===== src/rtl/serial_frame_arbiter_pkg.sv =====
// Shared types and helpers for the serial frame arbiter: FSM states, default sizes
// and the round-robin source picker.
package serial_frame_pkg;

    typedef enum logic [1:0] {
        IDLE  = 2'd0,
        SHIFT = 2'd1,
        HOLD  = 2'd2
    } state_t;

    localparam int DEF_NUM_SRC = 4;
    localparam int DEF_FRAME_W = 8;
    localparam int MAX_SRC     = 8;

    // First set request at or above ptr, wrapping modulo n; only meaningful when |req.
    function automatic logic [2:0] rr_next(input logic [MAX_SRC-1:0] req,
                                           input logic [2:0]         ptr,
                                           input int                 n);
        logic [2:0] sel;
        int         idx;
        sel = ptr;
        for (int i = MAX_SRC - 1; i >= 0; i--) begin
            if (i < n) begin
                idx = int'(ptr) + i;
                if (idx >= n) idx = idx - n;
                if (req[idx]) sel = idx[2:0];
            end
        end
        return sel;
    endfunction

endpackage


===== src/rtl/serial_frame_arbiter_if.sv =====
// Request/serial/frame bundle between the serial requesters, the arbiter and the
// frame consumer. The arbiter side uses modport master.
interface serial_frame_arbiter_if
    import serial_frame_pkg::*;
#(
    parameter int NUM_SRC = DEF_NUM_SRC,
    parameter int FRAME_W = DEF_FRAME_W
);
    localparam int SRC_W = $clog2(NUM_SRC);

    logic [NUM_SRC-1:0] req;
    logic [NUM_SRC-1:0] ser_in;
    logic [NUM_SRC-1:0] grant;
    logic               busy;
    logic [FRAME_W-1:0] frame_out;
    logic [SRC_W-1:0]   frame_src;
    logic               frame_valid;
    logic               frame_ready;
    logic               frame_err;

    modport master (
        input  req, ser_in, frame_ready,
        output grant, busy, frame_out, frame_src, frame_valid, frame_err
    );

    modport slave (
        output req, ser_in, frame_ready,
        input  grant, busy, frame_out, frame_src, frame_valid, frame_err
    );

endinterface


===== src/rtl/serial_frame_arbiter_deser.sv =====
// Shift register and bit counter shared by all requesters. With FRAME_PARITY_EN the
// last sampled bit is an even-parity bit checked into err_o instead of being stored.
module frame_deser #(
    parameter int FRAME_W = 8
) (
    input  logic               clk,
    input  logic               rst,
    input  logic               clear_i,
    input  logic               shift_en_i,
    input  logic               bit_i,
    output logic               done_o,
    output logic [FRAME_W-1:0] data_o,
    output logic               err_o
);
`ifdef FRAME_PARITY_EN
    localparam int NBITS = FRAME_W + 1;
`else
    localparam int NBITS = FRAME_W;
`endif
    localparam int CNT_W = $clog2(NBITS + 1);

    logic [CNT_W-1:0]   cnt_q, cnt_d;
    logic [FRAME_W-1:0] data_q, data_d;

    // done_o flags that the sample taken this cycle is the last one of the frame.
    assign done_o = (cnt_q == CNT_W'(NBITS - 1));
    assign data_o = data_q;

    always_comb begin
        cnt_d  = cnt_q;
        data_d = data_q;
        if (clear_i) begin
            cnt_d = '0;
        end else if (shift_en_i) begin
            cnt_d = cnt_q + 1'b1;
`ifdef FRAME_PARITY_EN
            if (!done_o) data_d = {data_q[FRAME_W-2:0], bit_i};
`else
            data_d = {data_q[FRAME_W-2:0], bit_i};
`endif
        end
    end

    always_ff @(posedge clk or negedge rst) begin
        if (!rst) begin
            cnt_q  <= '0;
            data_q <= '0;
        end else begin
            cnt_q  <= cnt_d;
            data_q <= data_d;
        end
    end

`ifdef FRAME_PARITY_EN
    logic err_q, err_d;

    always_comb begin
        err_d = err_q;
        if (clear_i)                    err_d = 1'b0;
        else if (shift_en_i && done_o)  err_d = (^data_q) ^ bit_i;
    end

    always_ff @(posedge clk or negedge rst) begin
        if (!rst) err_q <= 1'b0;
        else      err_q <= err_d;
    end

    assign err_o = err_q;
`else
    assign err_o = 1'b0;
`endif

endmodule


===== src/rtl/serial_frame_arbiter.sv =====
// Round-robin arbiter sharing one deserializer among NUM_SRC serial requesters; each
// grant covers one frame. Optional parity check enabled by FRAME_PARITY_EN.
module serial_frame_arbiter
    import serial_frame_pkg::*;
#(
    parameter int NUM_SRC = DEF_NUM_SRC,
    parameter int FRAME_W = DEF_FRAME_W
) (
    input  logic                  clk,
    input  logic                  rst,
    serial_frame_arbiter_if.master bus
);
    localparam int SRC_W = $clog2(NUM_SRC);

    state_t             state_q, state_d;
    logic [NUM_SRC-1:0] grant_q, grant_d;
    logic [SRC_W-1:0]   src_q, src_d;
    logic [SRC_W-1:0]   ptr_q, ptr_d;
    logic               valid_q, valid_d;

    logic               clear, shift_en, done;
    logic [MAX_SRC-1:0] req_pad;
    logic [2:0]         sel;
    logic [SRC_W-1:0]   src_inc;

    assign src_inc = (src_q == SRC_W'(NUM_SRC - 1)) ? '0 : src_q + 1'b1;

    always_comb begin
        state_d  = state_q;
        grant_d  = grant_q;
        src_d    = src_q;
        ptr_d    = ptr_q;
        valid_d  = valid_q;
        clear    = 1'b0;
        shift_en = 1'b0;
        req_pad  = '0;
        req_pad[NUM_SRC-1:0] = bus.req;
        sel      = rr_next(req_pad, 3'(ptr_q), NUM_SRC);

        case (state_q)
            IDLE: begin
                if (|bus.req) begin
                    src_d = sel[SRC_W-1:0];
                    for (int i = 0; i < NUM_SRC; i++) grant_d[i] = (int'(sel) == i);
                    clear   = 1'b1;
                    state_d = SHIFT;
                end
            end
            SHIFT: begin
                // A dropped request abandons the frame without sampling this cycle's bit.
                if (!bus.req[src_q]) begin
                    grant_d = '0;
                    ptr_d   = src_inc;
                    state_d = IDLE;
                end else begin
                    shift_en = 1'b1;
                    if (done) begin
                        grant_d = '0;
                        valid_d = 1'b1;
                        state_d = HOLD;
                    end
                end
            end
            HOLD: begin
                if (bus.frame_ready) begin
                    valid_d = 1'b0;
                    ptr_d   = src_inc;
                    state_d = IDLE;
                end
            end
            default: state_d = IDLE;
        endcase
    end

    always_ff @(posedge clk or negedge rst) begin
        if (!rst) begin
            state_q <= IDLE;
            grant_q <= '0;
            src_q   <= '0;
            ptr_q   <= '0;
            valid_q <= 1'b0;
        end else begin
            state_q <= state_d;
            grant_q <= grant_d;
            src_q   <= src_d;
            ptr_q   <= ptr_d;
            valid_q <= valid_d;
        end
    end

    frame_deser #(.FRAME_W(FRAME_W)) u_deser (
        .clk        (clk),
        .rst        (rst),
        .clear_i    (clear),
        .shift_en_i (shift_en),
        .bit_i      (bus.ser_in[src_q]),
        .done_o     (done),
        .data_o     (bus.frame_out),
        .err_o      (bus.frame_err)
    );

    assign bus.grant       = grant_q;
    assign bus.busy        = (state_q != IDLE);
    assign bus.frame_src   = src_q;
    assign bus.frame_valid = valid_q;

endmodule


===== src/flat_wrapper.sv =====
// flat-port wrapper written by rule: the top's interface ports become plain ports
module serial_frame_arbiter_flat import serial_frame_pkg::*;
#(
    parameter int NUM_SRC = DEF_NUM_SRC,
    parameter int FRAME_W = DEF_FRAME_W
)
  (clk, rst, bus_req, bus_ser_in, bus_frame_ready, bus_grant, bus_busy, bus_frame_out, bus_frame_src, bus_frame_valid, bus_frame_err);
  serial_frame_arbiter_if #(.NUM_SRC(NUM_SRC), .FRAME_W(FRAME_W)) bus_i ();
  input  logic clk;
  input  logic rst;
  input wire logic [$bits(bus_i.req)-1:0] bus_req;
  input wire logic [$bits(bus_i.ser_in)-1:0] bus_ser_in;
  input wire logic [$bits(bus_i.frame_ready)-1:0] bus_frame_ready;
  output wire logic [$bits(bus_i.grant)-1:0] bus_grant;
  output wire logic [$bits(bus_i.busy)-1:0] bus_busy;
  output wire logic [$bits(bus_i.frame_out)-1:0] bus_frame_out;
  output wire logic [$bits(bus_i.frame_src)-1:0] bus_frame_src;
  output wire logic [$bits(bus_i.frame_valid)-1:0] bus_frame_valid;
  output wire logic [$bits(bus_i.frame_err)-1:0] bus_frame_err;
  assign bus_i.req = bus_req;
  assign bus_i.ser_in = bus_ser_in;
  assign bus_i.frame_ready = bus_frame_ready;
  assign bus_grant = bus_i.grant;
  assign bus_busy = bus_i.busy;
  assign bus_frame_out = bus_i.frame_out;
  assign bus_frame_src = bus_i.frame_src;
  assign bus_frame_valid = bus_i.frame_valid;
  assign bus_frame_err = bus_i.frame_err;
  serial_frame_arbiter #(.NUM_SRC(NUM_SRC), .FRAME_W(FRAME_W)) u_core (.clk(clk), .rst(rst), .bus(bus_i));
endmodule

===== config.mk =====
export PLATFORM = ihp-sg13g2
export DESIGN_NAME = serial_frame_arbiter_flat
export DESIGN_NICKNAME = d
export VERILOG_FILES = /design/src/rtl/serial_frame_arbiter_pkg.sv /design/src/rtl/serial_frame_arbiter_if.sv /design/src/rtl/serial_frame_arbiter_deser.sv /design/src/rtl/serial_frame_arbiter.sv /design/src/flat_wrapper.sv
export SDC_FILE = /design/constraint.sdc
export NUM_CORES = 1
export LEC_CHECK = 0
export ABC_AREA = 1
export BUFFER_PORTS_ARGS = -buffer_cell sg13g2_buf_2
export CAP_MARGIN = 20
export CORE_ASPECT_RATIO = 1.2
export CORE_MARGIN = 35
export CORE_UTILIZATION = 52
export CTS_BUF_LIST = sg13g2_buf_4 sg13g2_buf_8
export CTS_CLUSTER_DIAMETER = 150
export CTS_CLUSTER_SIZE = 8
export DETAILED_ROUTE_END_ITERATION = 8
export GPL_ROUTABILITY_DRIVEN = 0
export PLACE_DENSITY_LB_ADDON = 0.05
export SLEW_MARGIN = 10
export SYNTH_ARGS = -nofsm -noshare
export SYNTH_HDL_FRONTEND = slang
export SYNTH_HIERARCHICAL = 1
export SYNTH_SLANG_ARGS = --single-unit

===== constraint.sdc =====
create_clock -name clk -period 1.16 [get_ports clk]
set_input_delay 0.058 -clock clk [delete_from_list [all_inputs] [get_ports clk]]
set_output_delay 0.058 -clock clk [all_outputs]
set_load 0.01 [all_outputs]

==> results of run 1 <==
[what timing repair did]
action / CTS / global route
setup buffers: 0 / 5
cloned: 0 / 0
endpoints found under the hold margin: 0 / 0
gates resized for setup: 4 / 24
setup endpoints to repair: 7 / 15
pin swaps: 0 / 10
[cells in the final DEF (no fill, tap or decap), drive strengths merged]
master	instances
inv	20
nor2b	1
nor2	21
nand2b	5
xnor2	2
nor4	1
xor2	1
nand3	11
nand2	50
nor3	4
a21oi	9
buf	51
o21ai	6
tielo	1
a22oi	1
dfrbpq	23
mux2	7
and2	1
[worst max-delay path: cells and delay by family (launching register included)]
kind,cells,cell delay [ps]
flops,1,220
xor+xnor,1,150
simple gates,7,550
buf+inv,1,90
[cell usage after synthesis, types with 3 or more instances]
cell,number
a21oi_1,7
buf_8,3
dfrbpq_1,23
inv_1,13
mux2_1,3
mux2_2,4
nand2_1,39
nand2_2,11
nand2b_2,3
nand3_1,11
nor2_1,15
nor2_2,6
nor3_1,4
o21ai_1,6
[kinds of logic (layout without fill, tap and decap cells)]
logic type      after synthesis  in the layout
simple gates                 94             94
flops                        23             23
buf+inv                      22             71
compound gates               16             16
mux                           7              7
xor+xnor                      3              3
other cells                   1              1
[power breakdown]
group	switching, mW	internal, mW
clock	0.174	0.167
combinational	1.01	0.812
sequential	0.156	1.50
total	1.34	2.48
[routing by layer]
layer   wire length [um]  part of all wire (%)
Metal3              1900                    38
Metal2              3080                    61
Metal4                52                   1.0
Metal5                 7                  0.14
[state kept, by name, indices dropped and copies added (netlist names)]
| signal | cells |
|---|---|
| u_core/ptr_q | 2 |
| u_core/bus.frame_valid | 1 |
| u_core/u_deser/data_o | 8 |
| u_core/bus.grant | 4 |
| u_core/u_deser/cnt_q | 4 |
| u_core/state_q | 2 |
| u_core/bus.frame_src | 2 |
[worst paths after layout]
kind	cells after the start	to	slack, ps
worst max-delay path	9	u_core/bus.grant[2]	30
worst min-delay path	4	u_core/state_q[1]	70
worst max register to register	9	u_core/bus.grant[2]	30
worst min register to register	2	u_core/u_deser/cnt_q[2]	300
max in group asynchronous	2	u_core/u_deser/data_o[3]	780
min in group asynchronous	1	u_core/ptr_q[0]	90
[cell type report]
class                      count  area (sq um)
clock inverter                 3          16.3
tie                            1          7.26
timing repair buffer          46           417
clock buffer                   5          72.6
fill                         235          1560
sequential                    23          1140
inverter                      17           123
multi-input combinational    120          1220
==> results by stage, run 1 <==
Status:
- The run finished with clean final reports.

Timing:
- Dividing the final minimum period by the clock period gives a little over nine tenths.
- The number of max-fanout violations in the final report is 0.
- In the final timing run, aggregate negative setup slack is 0 ps.
- The worst pin sits at a relative slew slack of roughly nine tenths.
- Setup repair after global routing could not meet its margin everywhere.
- The maximum clock rate is 888 MHz.
- The measured slew at the worst slew-check pin is between 200 and 250 ps.
- The final setup violation count is 0.
- The worst path setup slack after routing is 34.4 ps.
- The number of pins with negative max-slew slack in the final report is 0.
- Counting I/O delays and the setup requirement, the final critical path takes 1130 ps.
- The smallest hold slack is between 60 and 70 ps.
- The setup skew after layout is between 5 and 6 ps.
- The final count of hold timing violations is 0.

GRT:
- The maximum number of pins on one net before global-route repair is 9.
- The via count of the first global-routing pass was 1153.
- The global-route usage over all layers is under 10%.
- The wire length of the first global-routing pass is between 7000 and 8000 um.
- The total congestion overflow after global routing is 0.
- After global routing, the most crowded layer is Metal2.
- The initial antenna violation count is 0.
- The Metal2 track utilization from global routing is ~9%.
- For this run, global-route usage on Metal4 was measured as 0%.
- Global routing used between 5 and 6% of the available Metal3 tracks.

Yosys:
- The number of synthesis warnings is 5.
- The synthesized-area fraction occupied by xor and xnor cells is around 1.7%.
- The number of distinct standard cells referenced by the synthesized netlist is 28.
- By area, the combinational part of the netlist is dominated by simple AND/OR/NAND/NOR gates.
- Counting every net in the synthesized netlist gives between 150 and 200.
- The total of flip-flops plus latches after synthesis is 23.
- The most used flip-flop cell after synthesis is dfrbpq_1.
- The synthesized netlist devotes between 30% and 40% of its cell area to simple gates.
- The sequential fraction of the synthesis area is 44.8%.
- After synthesis, the cell types taking the most area are dfrbpq_1 (45%), nand2_1 (11%), nand2_2 (4.8%), nor2_1 (4.3%), nand3_1 (4.0%).
- After synthesis, the mean cell area works out to between 15 and 20 sq um.
- In the synthesized netlist, the number of instances is about 170.
- The portion of synthesized cell area occupied by the leading cell type is roughly 45%.
- dfrbpq_1 takes more of the synthesized area than any other cell.
- Summing the areas of all compound-gate instances in the mapped netlist gives roughly 6.3% of the synthesized area.
- The proportion of synthesized area in mux cells is under 10%.
- In this run the cell area of the synthesized design comes to 0.00251 sq mm.

Layout:
- The layout cell share with drive strength beyond 1 is 41.9%.
- Once layout is complete, the utilization of the core stands at between 60% and 70%.
- After the flow finishes, the layout carries non-filler instances totaling 215.
- The area growth from synthesis to layout is 19.0%.
- The final design area excluding fillers is between 0.002 and 0.003 sq mm.
- The net total in the final layout is 225.
- The number of diodes is 0.

Setup path:
- The critical path class is reg -> reg.
- The arrival time at the worst endpoint is ~1200 ps.
- The signal on the critical path passes through buf_1, xnor2_1, and2_2, nor2_2, nand2_2, nand3_1, nand2_2, nand3_1, nand2_1.
- The worst setup path is captured at a flop.
- The startpoint of the worst setup timing path is u_core/ptr_q[0].
- The launching point of the worst reg2reg path is u_core/ptr_q[0].
- The category of the worst setup path launch point is a flop.
- The largest single stage delay on the critical path is between 200 and 250 ps.
- The biggest fanout along the worst timing path is 4.
- The slowest stage of the critical path belongs to the cell dfrbpq_2.
- At the worst endpoint, the required time is 1240 ps.

Floorplan:
- The area of the die is 0.0195 sq mm.
- After floorplanning, the core was sized to cover around 0.0046 sq mm.
- The die is between 100 and 150 um wide.
- For this design the top-level I/O count stands at 28.
- The number of well taps is 0.
- For this configuration, the core starts out at a cell density of between 50% and 60%.
- The count of standard-cell rows is 19.
- Measured along the y axis, the die boundary spans 146 um.

Pwr:
- The total chip power is 3.82 mW.
- The power density over the cells is 1280 mW/mm^2.
- The largest voltage drop on the vdd net is roughly 15000 uV.
- In this run the static leakage power is about 120 nW.

Placement:
- The placed cell count is ~200.
- The instance area at placement is roughly 0.0027 sq mm.
- During placement, the flow inserted port buffers numbering 26.
- Summed over all nets, the half-perimeter wirelength after detailed placement is 3990 um.
- At the placement stage, the worst setup path has a slack of -44.0 ps.

Detailed routing:
- The post-detailed-route DRC marker count is 0.
- The number of nets still failing antenna checks after routing is 0.
- The routed design has about 5000 um of wire.
- The detailed router finished its first iteration with 75 violations.
- Detailed routing inserted a total of ~1200 vias.
- The average vias per placed instance is around 5.4.
- The first-pass detailed-route iteration total is 4.
- The wire length per cell is about 23 um.

Clocking:
- The H-tree generated during clock tree synthesis spans 2 levels.
- The buffer levels on the longest clock path is 2.
- Counting every sink on the clock net gives 23.
- TritonCTS built the clock tree.
- The number of CTS-inserted buffers is 5.
- Clock-pin slew was measured on the worst setup and hold paths at approximately 50 ps.
- The hold buffer count at cts is 0.
- The clock insertion delay at the later pin of the skew report is around 190 ps.
- The cell sitting at the root of the clock tree is a buf_4.

Min path:
- In this run the most critical hold path is launched from bus_frame_ready.
- The worst hold path class is in -> reg.

Job:
- The number of max-capacitance violations reported is 0.
Power figures use the tool's default switching activity.
==> run 2: changes to the inputs <==
- ABC_AREA: 1 -> not set
- CORE_ASPECT_RATIO: 1.2 -> not set
- CORE_UTILIZATION: 52 -> 50
==> run 2 against run 1 <==
Via count fell by 25%. Synthesized cell count fell by 31%. Clock power fell by 5%. Sequential power barely moved. Sequential share of layout area rose by 7.4 points. Setup slack improved by 25 ps. Largest cell class is now flip-flops and latches. Largest power group is now registers. Highest routed layer unchanged.
==> results by stage, run 2 <==
GRT:
- The global-route usage over all layers came to 3.11% (was 3.38%).
- The wire length of the first global-routing pass is 6140 um (was 7250 um).
- The initial antenna violation count was 0 (unchanged).
- The via count of the first global-routing pass is 960 (was 1153).
- The maximum number of pins on one net before global-route repair is 9 (unchanged).
- The total congestion overflow after global routing came to 0 (unchanged).

Timing:
- The smallest hold slack is 82.0 ps (was 67.8 ps).
- The normalized max-slew margin is 91.3% (was 91.0%).
- The final period utilization is 94.9% (was 97.0%).
- Setup repair after global routing missed its margin: false (was true).
- The minimum period implied by the final worst setup slack is 1100 ps (was 1130 ps).
- The setup skew after layout is 6.71 ps (was 5.58 ps).
- The maximum clock rate came to 909 MHz (was 888 MHz).
- The final count of hold timing violations is 0 (unchanged).
- The final setup violation count is 0 (unchanged).
- The number of pins with negative max-slew slack in the final report is 0 (unchanged).
- The number of max-fanout violations in the final report was 0 (unchanged).
- The measured slew at the worst slew-check pin was 217 ps (was 226 ps).

Min path:
- The worst hold path class was in -> reg (unchanged).

Yosys:
- The sequential fraction of the synthesis area is 53.3% (was 44.8%).
- The count of mapped cells out of synthesis is 114 (was 166).
- The total of flip-flops plus latches after synthesis is 23 (unchanged).
- The most used flip-flop cell after synthesis was dfrbpq_1 (unchanged).
- The library cell occupying the most area in the post-synthesis netlist was dfrbpq_1 (unchanged).
- The number of synthesis warnings is 5 (unchanged).
- The net count after synthesis is 125 (was 177).
- The synthesized area was 0.00211 sq mm (was 0.00251 sq mm).
- Top cells by area in the synthesized netlist: dfrbpq_1 (53%), mux2_1 (9.4%), o21ai_1 (5.2%), nand3_1 (3.0%), nand2_1 (2.7%) (was dfrbpq_1 (45%), nand2_1 (11%), nand2_2 (4.8%), nor2_1 (4.3%), nand3_1 (4.0%)).
- The number of distinct standard cells referenced by the synthesized netlist is 27 (was 28).
- The average instance area after synthesis is 18.5 sq um (was 15.1 sq um).
- The most frequently used cell type in the post-synthesis netlist was dfrbpq_1 (was nand2_1).
- The portion of synthesized cell area occupied by the leading cell type is 53.3% (was 44.8%).
- Most instantiated cells after synthesis: dfrbpq_1 (23), o21ai_1 (12), mux2_1 (11) (was nand2_1 (39), dfrbpq_1 (23), nor2_1 (15), inv_1 (13)).

Floorplan:
- The number of I/O pins is 28 (unchanged).
- The horizontal die dimension is 135 um (was 133 um).
- The area of the die is 0.0182 sq mm (was 0.0195 sq mm).
- The count of standard-cell rows came to 16 (was 19).
- The effective utilization at floorplan is 53.9% (was 55.3%).
- The number of well taps was 0 (unchanged).
- The floorplan core area is 0.00392 sq mm (was 0.00455 sq mm).
- The die outline height is 135 um (was 146 um).

Pwr:
- The total chip power came to 3.08 mW (was 3.82 mW).
- The net switching share of the total power came to 26.5% (was 35.1%).
- The net switching power of the design came to 814 uW (was 1.34 mW).
- The register share of total power is 54.3% (was 43.4%).
- The total leakage power is 102 nW (was 116 nW).
- The largest voltage drop on the vdd net is 8880 uV (was 15400 uV).
- The cell-internal power is 2.26 mW (was 2.48 mW).
- The clock share of power is 10.5% (was 8.9%).
- The part of the power in combinational logic is 35.2% (was 47.7%).
- The power density over the cells is 1240 mW/mm^2 (was 1280 mW/mm^2).

Setup path:
- The arrival time at the worst endpoint is 1170 ps (was 1210 ps).
- The data required time at the worst endpoint is 1230 ps (was 1240 ps).
- The biggest fanout along the worst timing path is 8 (was 4).
- The category of the worst setup path launch point is a flop (unchanged).
- The critical path class is reg -> reg (unchanged).
- The kind of capture point of the worst setup path is a flop (unchanged).

Layout:
- The layout cell share with drive strength beyond 1 came to 24.7% (was 41.9%).
- Top library cells by usage in the layout, fill and taps aside: buf_2 (26), dfrbpq_1 (22), o21ai_1 (12) (was nand2_1 (31), buf_2 (28), nand2_2 (19)).
- The net total in the final layout was 166 (was 225).
- The layout filler cell count came to 209 (was 235).
- The most frequent standard cell in the layout excluding fill and tap cells is buf_2 (was nand2_1).
- The area overhead of the layout relative to synthesis is 17.8% (was 19.0%).
- The flip-flop count of the largest register after layout is 8 (unchanged).
- The number of diodes is 0 (unchanged).

Clocking:
- The number of CTS-inserted buffers came to 5 (unchanged).
- The hold buffer count at cts is 0 (unchanged).
- The maximum level of the CTS H-tree is 2 (unchanged).
- The clock tree from TritonCTS is built (unchanged).
- The number of sinks on the clock net was 23 (unchanged).
- The clock transition at the register clock pins on the worst setup and hold paths after CTS is 50 ps (about the same).
- The root buffer cell is buf_4 (unchanged).
- The buffer levels on the longest clock path came to 2 (unchanged).
- The clock insertion delay at the later pin of the skew report was 190 ps (about the same).

Detailed routing:
- The number of nets still failing antenna checks after routing is 0 (unchanged).
- The detailed-routed wire length on Metal3 is 1780 um (was 1900 um).
- The top metal layer carrying routed signals is Metal5 (unchanged).
- The post-detailed-route DRC marker count is 0 (unchanged).
- The Metal4 wire length is 47 um (was 52 um).
- The number of DRC violations after detailed-routing iteration 0 is 38 (was 75).
- The average vias per placed instance is 5.68 (was 5.44).
- The Metal2 routed wirelength after detailed routing came to 2190 um (was 3080 um).
- The first-pass detailed-route iteration total was 4 (unchanged).
- The total wire length came to 4020 um (was 5030 um).
- The number of vias after detailed routing is 874 (was 1170).
- The wire length per cell was 26.1 um (was 23.4 um).

Placement:
- The post-DP HPWL is 3370 um (was 3990 um).
- The number of input and output port buffers inserted is 26 (unchanged).

Status:
- Run status: complete, no violations (unchanged).

Job:
- The number of max-capacitance violations reported is 0 (unchanged).
run 2: logic make-up (layout without fill, tap and decap cells):
family          after synthesis  count (layout)  synth area share [%]
buf+inv                      10              50                  3.52
flops                        23              23                  53.3
other cells                   1               1                 0.343
xor+xnor                      5               5                  3.43
mux                          14              14                  13.1
compound gates               19              19                  8.84
simple gates                 42              42                  17.4
run 2: power groups by stage:
stage	combinational, mW	clock, mW	sequential (mW)
after global routing	1.20	0.364	1.70
after floorplan	0.644	0	1.71
after global placement	1.04	0	1.67
after detailed placement	1.06	0	1.69
final	1.08	0.323	1.67
after CTS	1.10	0.335	1.67
run 2: cell type report:
type	instances	area [sq um]	share of cell area (%)
clock buffer	5	72.6	2.92
clock inverter	1	5.44	0.219
inverter	8	43.5	1.75
multi-input combinational	80	907	36.4
sequential	23	1130	45.3
tie	1	7.26	0.292
timing repair buffer	36	325	13.0
run 2: what timing repair did:
action | CTS | global route
setup buffers | 1 | 1
setup endpoints to repair | 8 | 10
pin swaps | 0 | 1
resized for setup | 0 | 2
hold endpoints to repair | 0 | 0
run 2: path summary, 6_finish.rpt:
| kind | from | end | slack, ps | cells after the start |
|---|---|---|---|---|
| max | u_core/bus.frame_src[1] | u_core/u_deser/data_o[5] | 60 | 6 |
| min | bus_frame_ready | u_core/state_q[1] | 80 | 4 |
| max reg2reg | u_core/bus.frame_src[1] | u_core/u_deser/data_o[5] | 60 | 6 |
| min reg2reg | u_core/bus.grant[2] | u_core/bus.grant[2] | 280 | 2 |
| max in group asynchronous | rst | u_core/state_q[0] | 780 | 2 |
| min in group asynchronous | rst | u_core/u_deser/data_o[1] | 100 | 1 |
run 2: worst max-delay path, stage by stage, from the launching register on:
cell	delay [ps]
dfrbpq_2	210
mux2_1	150
mux2_2	130
and2_2	130
nor2b_2	120
buf_8	100
mux2_1	150
run 2: through the flow:
step | worst slack, ps | TNS [ps] | util (%) | area, sq um | std cells
after floorplan | 19.1 | 0 | - | 2110 | 114
after global placement | 0.133 | 0 | 60.6 | 2380 | 146
after detailed placement | -47.1 | -352 | 60.6 | 2380 | 146
after CTS | 18.4 | 0 | 63.2 | 2480 | 153
after global routing | 10.3 | 0 | 63.5 | 2490 | 154
final | 59.5 | 0 | 63.5 | 2490 | 154
run 2: layer usage:
| layer | vias up | track usage, % |
|---|---|---|
| Metal5 | - | 0 |
| Metal1 | 488 | - |
| Metal4 | 2 | 0 |
| Metal3 | 20 | 5.08 |
| Metal2 | 364 | 7.63 |
